File: config.mk
export PLATFORM = asap7
export DESIGN_NAME = lut_mux_engine
export DESIGN_NICKNAME = d
export VERILOG_FILES = /design/src/rtl/lut_mux_pkg.sv /design/src/rtl/lut_mux_read.sv /design/src/rtl/lut_mux_engine.sv
export SDC_FILE = /design/constraint.sdc
export NUM_CORES = 1
export LEC_CHECK = 0
export BUFFER_PORTS_ARGS = -buffer_cell BUFx2_ASAP7_75t_R
export CORE_MARGIN = 1.2
export CORE_UTILIZATION = 45
export CORNER = TC
export DETAILED_ROUTE_END_ITERATION = 10
export PLACE_DENSITY = 0.67
export SYNTH_ARGS = -nofsm -noshare
export SYNTH_HDL_FRONTEND = slang
export SYNTH_SLANG_ARGS = --single-unit
File: constraint.sdc
# times in ps, capacitances in fF
create_clock -name clk -period 570 [get_ports clk]
set_input_delay 171 -clock clk [delete_from_list [all_inputs] [get_ports clk]]
set_output_delay 171 -clock clk [all_outputs]
set_load 5 [all_outputs]
File: src/rtl/lut_mux_pkg.sv
// Shared definitions for the loadable truth-table engine: FSM state encoding
// and the size of the flattened table.
package lut_mux_pkg;

    typedef enum logic [1:0] {
        UNCONF = 2'd0,
        LOAD   = 2'd1,
        ARMED  = 2'd2
    } state_e;

    function automatic int tbl_bits(input int in_w, input int out_w);
        return out_w << in_w;
    endfunction

endpackage

File: src/rtl/lut_mux_read.sv
// Combinational table read: selects one OUT_W-bit entry of the flat table by index.
module lut_mux_read
    import lut_mux_pkg::*;
#(
    parameter int IN_W  = 3,
    parameter int OUT_W = 2
) (
    input  logic [tbl_bits(IN_W, OUT_W)-1:0] tbl,
    input  logic [IN_W-1:0]                  idx,
    output logic [OUT_W-1:0]                 y
);

    localparam int DEPTH = 1 << IN_W;

    logic [OUT_W-1:0] entry [DEPTH];

    generate
        for (genvar gi = 0; gi < DEPTH; gi++) begin : g_entry
            assign entry[gi] = tbl[gi*OUT_W +: OUT_W];
        end
    endgenerate

    assign y = entry[idx];

endmodule

File: src/rtl/lut_mux_engine.sv
// Registered truth-table function generator with a run-time loadable table,
// valid/ready on both sides and a saturating evaluation counter.
module lut_mux_engine
    import lut_mux_pkg::*;
#(
    parameter int                              IN_W     = 3,
    parameter int                              OUT_W    = 2,
    parameter logic [tbl_bits(IN_W, OUT_W)-1:0] TBL_INIT = (tbl_bits(IN_W, OUT_W))'(16'h3796),
    parameter bit                              AUTO_ARM = 1'b1,
    parameter int                              CNT_W    = 16
) (
    input  logic             clk,
    input  logic             rst,
    input  logic             cfg_we,
    input  logic [IN_W-1:0]  cfg_addr,
    input  logic [OUT_W-1:0] cfg_data,
    input  logic             cfg_commit,
    output logic             armed,
    input  logic             in_valid,
    output logic             in_ready,
    input  logic [IN_W-1:0]  in_x,
    output logic             out_valid,
    input  logic             out_ready,
    output logic [OUT_W-1:0] out_y,
    output logic [CNT_W-1:0] eval_cnt
);

    localparam int TBL_W = tbl_bits(IN_W, OUT_W);

    state_e             state_q, state_d;
    logic [TBL_W-1:0]   tbl_q, tbl_d;
    logic               out_valid_q, out_valid_d;
    logic [OUT_W-1:0]   out_y_q, out_y_d;
    logic [CNT_W-1:0]   cnt_q, cnt_d;
    logic [OUT_W-1:0]   rd_y;
    logic               accept;

    // Reads the registered table, so an evaluation never sees a same-cycle write.
    lut_mux_read #(
        .IN_W  (IN_W),
        .OUT_W (OUT_W)
    ) u_read (
        .tbl (tbl_q),
        .idx (in_x),
        .y   (rd_y)
    );

    assign in_ready = (state_q == ARMED) & ~cfg_we & (~out_valid_q | out_ready);
    assign accept   = in_valid & in_ready;

    always_comb begin
        state_d = state_q;
        case (state_q)
            UNCONF:  if (cfg_we)     state_d = LOAD;
            LOAD:    if (cfg_commit) state_d = ARMED;
            ARMED:   if (cfg_we)     state_d = LOAD;
            default:                 state_d = UNCONF;
        endcase
    end

    always_comb begin
        tbl_d = tbl_q;
        if (cfg_we) begin
            tbl_d[int'(cfg_addr)*OUT_W +: OUT_W] = cfg_data;
        end
    end

    // A held result survives leaving ARMED; it only drops once consumed.
    always_comb begin
        out_valid_d = out_valid_q;
        out_y_d     = out_y_q;
        if (accept) begin
            out_valid_d = 1'b1;
            out_y_d     = rd_y;
        end else if (out_ready) begin
            out_valid_d = 1'b0;
        end
    end

    always_comb begin
        cnt_d = cnt_q;
        if (state_q == LOAD && cfg_commit) begin
            cnt_d = '0;
        end else if (accept && cnt_q != {CNT_W{1'b1}}) begin
            cnt_d = cnt_q + 1'b1;
        end
    end

    always_ff @(posedge clk) begin
        if (rst) begin
            state_q     <= AUTO_ARM ? ARMED : UNCONF;
            tbl_q       <= TBL_INIT;
            out_valid_q <= 1'b0;
            out_y_q     <= '0;
            cnt_q       <= '0;
        end else begin
            state_q     <= state_d;
            tbl_q       <= tbl_d;
            out_valid_q <= out_valid_d;
            out_y_q     <= out_y_d;
            cnt_q       <= cnt_d;
        end
    end

    assign armed     = (state_q == ARMED);
    assign out_valid = out_valid_q;
    assign out_y     = out_y_q;
    assign eval_cnt  = cnt_q;

endmodule

Yosys cells after proc, flatten, opt, wreduce, memory -nomap -nowiden

Index checks and enable logic that the tools add are counted.

$add $sub $neg: 2
Magnitude comparators: 1
Eq/ne operators: 5
Shifts and indexed selects: 2
Mux-type cells: 9
Bitwise gates (word level): 7
Reductions and logical operators: 7

Operator list:

| operator                                               | count |
|---|---|
| negator 4 -> 33 bit                                    | 1 |
| variable shift 2 x 33 -> 16 bit (first input constant) | 1 |
| variable part select 2 x 33 -> 16 bit                  | 1 |
| adder 16 x 1 -> 16 bit (second input constant)         | 1 |
| bitwise mux 16 bit                                     | 1 |
| inequality test 16 bit (second input constant)         | 1 |
| two-way mux 2 bit                                      | 4 |
| binary-select mux 2 bit (select 3 bit)                 | 1 |
| >= comparator 4 bit (second input constant)            | 1 |
| inverter 3 -> 4 bit                                    | 1 |
| one-hot mux 2 bit (2 select lines)                     | 1 |
| OR reduction 2 bit                                     | 2 |
| bitwise AND 1 bit                                      | 3 |
| == test 2 x 1 -> 1 bit (second input constant)         | 1 |
| == test 2 bit (second input constant)                  | 1 |
| logical AND 1 bit                                      | 2 |
| zero test 2 bit                                        | 1 |
| two-way mux 1 bit                                      | 2 |
| inequality test 2 x 1 -> 1 bit (second input constant) | 1 |
| inequality test 2 bit (second input constant)          | 1 |
| inverter 1 bit                                         | 2 |
| AND reduction 2 bit                                    | 1 |
| nonzero test 2 bit                                     | 1 |
| OR 1 bit                                               | 1 |

Register bits: 37

Depth between registers and ports, before layout

Gate-level depths: netlist of run 1.

Depth in word-level cells: 5
Mapped depth: 6

Cells and area by module

A second synthesis of run 1 with hierarchy kept.

Cells, all modules: 245
Area, all modules: 28.693 µm²

By module, submodules not included:

| module         | instances | cells an instance | area an instance (µm²) | seq. area each (µm²) |
|---|---|---|---|---|
| lut_mux_engine | 1         | 211               | 25.573                 | 10.789 |
| lut_mux_read   | 1         | 34                | 3.120                  | 0.000 |

Worst setup path after synthesis of run 1

No wires, ideal clock.

Path type: input-to-output
Start: input port cfg_we
End: output port in_ready
Arrival time: 239.7 ps
Setup slack: 159.3 ps
Stages on the path: 3
Path buffers: 0
Cell sequence: INVx1 AND3x1 OA21x2

Cells in the longest elaborated chain, start to end: 3

RTL lines:

| item                            | line                 | RTL |
|---|---|---|
| start, declared                 | lut_mux_engine.sv:14 | `input logic cfg_we,` |
| inverter 1 bit                  | lut_mux_engine.sv:48 | `assign in_ready = (state_q == ARMED) & ~cfg_we & (~out_valid_q \| out_ready);` |
| bitwise AND 1 bit (2 in series) | lut_mux_engine.sv:48 |  |
| end, declared                   | lut_mux_engine.sv:20 | `output logic in_ready,` |

No other way between the ends.

Worst setup path after layout of run 1

Same ends and word-level chain as after synthesis.

==> impl_metrics.env, run 1 <==
export IMPL_clockRootBuffer="BUFx2"
export IMPL_drt_wl_total_um=494
export IMPL_wl_per_cell_um=1.52
export IMPL_min_period_over_period_pct=80.6
export IMPL_p_leak_uw=0.0299
export IMPL_path_max_fanout=6
export IMPL_dieArea_um2=106
export IMPL_place_gp_congestion=0.536
export IMPL_holdWs_ps=55.9
export IMPL_die_x_um=10.3
export IMPL_max_cap_violations=0
export IMPL_required_ps=399
export IMPL_wl_m4_um=34
export IMPL_crit_chain="BUFx2, INVx1, AND3x1, OA21x2, BUFx2"
export IMPL_initial_core_util_pct=47.5
export IMPL_hold_depth=1
export IMPL_synth_top_area_share_pct=38.4
export IMPL_chipHeight_um=10.3
export IMPL_wl_m2_um=228
export IMPL_num_antenna_cells=0
export IMPL_hold_viol_final=0
export IMPL_numPortBuffers=34
export IMPL_syn_avg_cell_area_um2=0.121
export IMPL_drc_errors=0
export IMPL_critPathArrivalTime_ps=288
export IMPL_crit_cells=5
export IMPL_synthTopCellsByArea="DFFHQNx1 38%, OA211x2 8.3%, NAND2x1 7.5%"
export IMPL_clkTransAtPathRegs_ps=36
export IMPL_critPathBufInv=3
export IMPL_post_cts_resized=0
export IMPL_slowest_delay_ps=29
export IMPL_yosys_warnings=1
export IMPL_drt_iter0_drc=55
export IMPL_worst_setup_path_end_kind="primary output"
export IMPL_drive_gt1_share_pct=35.8
export IMPL_status="finished, final reports clean"
export IMPL_syn_to_final_growth_pct=16.9
export IMPL_place_area_um2=31.6
export IMPL_grt_first_pass_wirelength_um=821
export IMPL_reg2reg_setup_slack_ps=265
export IMPL_cts_tree="done"
export IMPL_drtAntennaViolNets=0
export IMPL_final_max_slew_violation_count=0
export IMPL_cts_setup_buffers=0
export IMPL_clock_latency_ps=54
export IMPL_num_rows=28
export IMPL_powerDensity_nw_per_um2=5040
export IMPL_nFillCells=334
export IMPL_synth_top_area_cell="DFFHQNx1"
export IMPL_grt_use_total_pct=5.80
export IMPL_synth_compound_area_share_pct=18.7
export IMPL_syn_nets=246
export IMPL_synth_simple_gate_area_share_pct=32.7
export IMPL_reg2regPathDepth=5
export IMPL_clkSinkCount=37
export IMPL_vdd_drop_max_v=0.00153
export IMPL_cts_buffer_depth=2
export IMPL_crit_path_frequent_cell="BUFx2"
export IMPL_grt_pass1_vias=1796
export IMPL_core_um2=59.2
export IMPL_finalInstanceArea_um2=32.8
export IMPL_yosysUniqueCellTypes=26
export IMPL_final_min_clock_period_ps=459
export IMPL_synthXorXnorAreaFrac_pct=2.39
export IMPL_worst_slew_pin_slew_ps=95.6
export IMPL_cp_start_kind="input pin"
export IMPL_synth_comb_area_leader="simple AND/OR/NAND/NOR gates"
export IMPL_ys_seq_elements=37
export IMPL_dr_pass1_iters=3
export IMPL_fmaxAchievable_ghz=2.18
export IMPL_synth_adder_area_share_pct=0
export IMPL_route_m3_wl_um=208
export IMPL_nNetsFinal=281
export IMPL_num_vias=2003
export IMPL_syn_area_um2=28.1
export IMPL_tns_ps=0
export IMPL_hpwl_um=374
export IMPL_ys_seq_area_share_pct=38.4
export IMPL_path_class="input pin to primary output"
export IMPL_io_pins=35
export IMPL_grt_start_max_net_pins=17
export IMPL_numCtsBuffers=5
export IMPL_path_delay_family="buffers and inverters"
export IMPL_slew_limit_headroom_pct=70.1
export IMPL_grt_ovfl_total=0
export IMPL_cp_slowest_cell="AND3x1"
export IMPL_rsz0062_at_grt="no"
export IMPL_min_path_type="register to register"
export IMPL_finalSetupViolCount=0
export IMPL_synth_cells=232
export IMPL_via_per_inst=6.18
export IMPL_clock_skew_ps=5.38
export IMPL_cts_hold_buf=0
export IMPL_htree_levels=2
## cell type report
type | count | area, µm² | share of cell area (%)
Multi-Input combinational cell | 152 | 15.1 | 46.0
Inverter | 37 | 1.62 | 4.93
Sequential cell | 37 | 10.8 | 32.8
Clock buffer | 8 | 1.21 | 3.68
Timing Repair Buffer | 34 | 2.48 | 7.55
Tap cell | 56 | 1.63 | 4.97
## registers in the layout, indices dropped and copies added, names as in the netlist
name / count
eval_cnt: 16
tbl_q: 16
out_y: 2
state_q: 2
out_valid: 1
## cells in the mapped netlist
cell      number
OAI21x1        6
OR4x1          4
AOI21x1        3
AND3x1         3
AND3x2         1
AO21x1        11
AND4x1         3
OR2x2         14
NOR3x1         2
XNOR2x1        2
DFFHQNx1      37
OAI22x1        1
BUFx6f         2
AO22x1         1
OR3x1         20
OA211x2       20
NAND2x1       24
INVx1         37
OR5x1          5
AND2x2        12
OR4x2          1
BUFx2          4
OA21x2         4
NOR2x1        11
AO32x1         2
XNOR2x2        2
## kinds of logic after synthesis
| group | after synthesis |
|---|---|
| and+or+nand+nor | 100 |
| AOI/OAI and AO/OA | 48 |
| buffers and inverters | 43 |
| DFF | 37 |
| xor gates and xnor gates | 4 |
## worst paths after layout
path | endpoint | startpoint
max | in_ready | cfg_we
min | eval_cnt[15]$_SDFFE_PP0P_ | eval_cnt[15]$_SDFFE_PP0P_
max reg2reg | eval_cnt[8]$_SDFFE_PP0P_ | out_valid$_SDFFE_PP0P_
min reg2reg | eval_cnt[15]$_SDFFE_PP0P_ | eval_cnt[15]$_SDFFE_PP0P_
## power breakdown
group	switching (µW)	total, µW	internal [µW]	leakage, µW
combinational	9.85	17.7	7.86	0.0202
clock	27.1	68.0	40.9	0.00167
sequential	1.53	79.9	78.4	0.00809
total	38.4	166	127	0.0299
## per-layer routing
| layer | global-route usage (%) | up-vias | share of wire (%) |
|---|---|---|---|
| M1 | - | 849 | - |
| M2 | 14.4 | 1050 | 46 |
| M3 | 9.30 | 83 | 42 |
| M4 | 2.31 | 21 | 6.9 |
| M5 | 2.54 | 0 | 4.5 |
| M6 | 0 | 0 | 0 |
| M7 | 0 | - | 0 |
## through the flow
| stage | total power, µW | util (%) | cells | setup WS [ps] |
|---|---|---|---|---|
| final | 166 | 55.5 | 324 | 111 |
| after detailed placement | 101 | 53.4 | 316 | 111 |
| after CTS | 166 | 55.5 | 324 | 110 |
| after global routing | 170 | 55.5 | 324 | 106 |
| after global placement | 101 | 53.4 | 316 | 111 |
| after floorplan | 96.6 | - | 232 | 159 |
## worst reg2reg max path, delay by kind of cell (launching register included)
family           cells  stage delay, ps
flip-flops           1              70
AND/OR/NAND/NOR      3             179
AO/OA/AOI/OAI        2              45
## cell usage in the layout, fill, tap and decap left out, drive strengths merged
cell type / Yosys / routed
NAND2: 24 / 24
OR2: 14 / 14
BUF: 6 / 42
DFFHQN: 37 / 37
AO32: 2 / 2
NOR3: 2 / 2
AO21: 11 / 11
NOR2: 11 / 11
OAI22: 1 / 1
OAI21: 6 / 6
AND4: 3 / 3
OA21: 4 / 4
OR4: 5 / 5
AOI21: 3 / 3
OR5: 5 / 5
OR3: 20 / 20
AND3: 4 / 4
INV: 37 / 37
AO22: 1 / 1
OA211: 20 / 20
XNOR2: 4 / 4
AND2: 12 / 12
Power figures use the tool's default switching activity.
==> run 2: changes to the inputs <==
--- a/config.mk
+++ b/config.mk
@@ -5,12 +5,13 @@
 export SDC_FILE = /design/constraint.sdc
 export NUM_CORES = 1
 export LEC_CHECK = 0
+export ABC_AREA = 1
 export BUFFER_PORTS_ARGS = -buffer_cell BUFx2_ASAP7_75t_R
 export CORE_MARGIN = 1.2
 export CORE_UTILIZATION = 45
 export CORNER = TC
 export DETAILED_ROUTE_END_ITERATION = 10
-export PLACE_DENSITY = 0.67
+export PLACE_DENSITY = 0.66
 export SYNTH_ARGS = -nofsm -noshare
 export SYNTH_HDL_FRONTEND = slang
 export SYNTH_SLANG_ARGS = --single-unit
==> constraint.sdc (replaced) <==
# times in ps, capacitances in fF
create_clock -name clk -period 440 [get_ports clk]
set_input_delay 132 -clock clk [delete_from_list [all_inputs] [get_ports clk]]
set_output_delay 132 -clock clk [all_outputs]
set_load 5 [all_outputs]
==> run 2 against run 1 <==
  * Via count up 15%
  * Synthesized area up 18%
  * Die area up 14%
  * First-iteration DRC count down 27%
  * Critical endpoint unchanged
  * Clock-buffer cell count down 1
  * Global-route usage up 0.28 points
==> impl_metrics.env, run 2 <==
export IMPL_synthTopCellsByArea="DFFHQNx1 33%, AOI21x1 12%, NAND2x1 9.5%"
export IMPL_numCtsBuffers=5
export IMPL_final_cell_mix="46 x INVx1, 39 x BUFx2, 37 x DFFHQNx1"
export IMPL_grt_first_pass_wirelength_um=966
export IMPL_cts_buffer_depth=2
export IMPL_synth_top_area_cell="DFFHQNx1"
export IMPL_grt_ovfl_total=0
export IMPL_clockRootBuffer="BUFx2"
export IMPL_wl_m2_um=251
export IMPL_dr_pass1_iters=2
export IMPL_path_max_fanout=4
export IMPL_status="finished, final reports clean"
export IMPL_clock_latency_ps=54
export IMPL_synth_cells=283
export IMPL_grt_start_max_net_pins=17
export IMPL_initial_core_util_pct=46.4
export IMPL_numPortBuffers=34
export IMPL_syn_to_final_growth_pct=14.1
export IMPL_p_total_uw=206
export IMPL_multi_input_area_um2=19.4
export IMPL_core_um2=71.4
export IMPL_rsz0062_at_grt="no"
export IMPL_final_max_slew_violation_count=0
export IMPL_yosys_warnings=1
export IMPL_nNetsFinal=334
export IMPL_clkSinkCount=37
export IMPL_tns_ps=0
export IMPL_final_min_clock_period_ps=364
export IMPL_drc_errors=0
export IMPL_seq_area_um2=10.8
export IMPL_p_leak_uw=0.0316
export IMPL_post_cts_resized=0
export IMPL_cts_hold_buf=0
export IMPL_syn_area_um2=33.2
export IMPL_hold_start="eval_cnt[15]$_SDFFE_PP0P_"
export IMPL_nFillCells=426
export IMPL_rr_endpoint="eval_cnt[11]$_SDFFE_PP0P_"
export IMPL_hold_viol_final=0
export IMPL_utilization_pct=53.0
export IMPL_powerDensity_nw_per_um2=5430
export IMPL_cts_tree="done"
export IMPL_dieArea_um2=121
export IMPL_vdd_drop_max_v=0.00138
export IMPL_htree_levels=2
export IMPL_clock_skew_ps=5.25
export IMPL_path_class="input pin to primary output"
export IMPL_required_ps=308
export IMPL_ys_flop_type="DFFHQNx1"
export IMPL_worst_slew_pin_slew_ps=95.1
export IMPL_dp_cells=375
export IMPL_critPathArrivalTime_ps=232
export IMPL_min_period_over_period_pct=82.8
export IMPL_die_x_um=11.0
export IMPL_clkTransAtPathRegs_ps=34
export IMPL_r2r_start="eval_cnt[0]$_SDFFE_PP0P_"
export IMPL_reg2regPathDepth=7
export IMPL_hold_end="eval_cnt[15]$_SDFFE_PP0P_"
export IMPL_num_vias=2295
export IMPL_min_path_type="register to register"
export IMPL_drive_gt1_share_pct=24.4
export IMPL_ys_seq_elements=37
export IMPL_slew_limit_headroom_pct=70.3
export IMPL_place_gp_congestion=0.561
export IMPL_cts_setup_buffers=0
export IMPL_wl_m4_um=35
export IMPL_syn_avg_cell_area_um2=0.117
export IMPL_async_reset_ff_share_pct=0
export IMPL_yosysUniqueCellTypes=27
export IMPL_hpwl_um=448
export IMPL_route_m3_wl_um=254
export IMPL_finalInstanceArea_um2=37.8
export IMPL_synth_top_area_share_pct=32.5
export IMPL_finalSetupViolCount=0
export IMPL_max_cap_violations=0
export IMPL_num_antenna_cells=0
export IMPL_grt_use_total_pct=6.08
export IMPL_drt_iter0_drc=40
export IMPL_drtAntennaViolNets=0
export IMPL_cp_start_kind="input pin"
export IMPL_num_rows=31
export IMPL_place_area_um2=36.9
export IMPL_fmaxAchievable_ghz=2.74
export IMPL_io_pins=35
export IMPL_hold_depth=1
export IMPL_reg2reg_setup_slack_ps=156
export IMPL_synthTopCellsByCount="46 x INVx1, 37 x DFFHQNx1, 36 x NAND2x1"
export IMPL_wl_per_cell_um=1.49
export IMPL_final_cells=382
export IMPL_via_per_inst=6.01
export IMPL_ys_seq_area_share_pct=32.5
export IMPL_grt_pass1_vias=2224
export IMPL_synth_most_common_cell="INVx1"
export IMPL_layout_commonest_cell="INVx1"
export IMPL_worst_setup_path_end_kind="primary output"
export IMPL_chipHeight_um=11.0
export IMPL_drt_wl_total_um=569
export IMPL_syn_nets=297
## run 2: cell types whose count changed in the layout (fill, tap and decap cells not counted), sizes merged, moves of 14 or more
cell   change
INV       +14
NAND2     +16
AOI21     +30
OA211     -18
NOR2      +27
OR3       -17
## run 2: through the flow
stage,setup slack (ps),hold slack (ps)
final,75.6,57.9
after global routing,72.5,60.5
after CTS,74.8,58.8
after detailed placement,75.1,59.7
after global placement,75.9,59.2
after floorplan,117,57.1
## run 2: layout make-up
class	instances	share of cell area [%]
flip-flops and latches	37	28.5
well taps	62	4.78
multi-input cells	189	51.2
inverters	51	6.12
repair buffers	36	7.01
clock buffers	7	2.43
## run 2: cells by family (layout without fill, tap and decap cells)
group,Yosys count,in the layout,synth area share [%]
and+or+nand+nor,108,108,30.8
DFF,37,37,32.5
xor gates and xnor gates,4,4,1.93
buffers and inverters,57,94,9.10
AOI/OAI and AO/OA,77,77,25.6
## run 2: worst max-delay path by stage
stage	from	to	slack [ps]	depth (start not counted)
2_1_floorplan	out_ready	in_ready	117	2
3_3_place_gp	cfg_we	in_ready	76	4
3_5_place_dp	cfg_we	in_ready	75	4
4_1_cts	cfg_we	in_ready	75	4
5_1_grt	cfg_we	in_ready	73	4
6_report	cfg_we	in_ready	76	4
## run 2: worst max-delay path: stages
cell and delay (ps):
BUFx2 21, NOR3x1 25, AND2x2 27, BUFx2 27
## run 2: power by group
group	total (µW)	internal [µW]	switching [µW]
Sequential	103	102	1.50
Combinational	29.1	10.4	18.7
Clock	73.3	38.2	35.1
## run 2: routing by layer
metal | track usage (%) | vias up | part of all wire [%]
M6 | 0 | 0 | 0
M4 | 2.24 | 26 | 6.2
M3 | 10.9 | 91 | 45
M5 | 2.38 | 0 | 4.7
M7 | 0 | - | 0
M2 | 14.4 | 1212 | 44
M1 | - | 966 | -
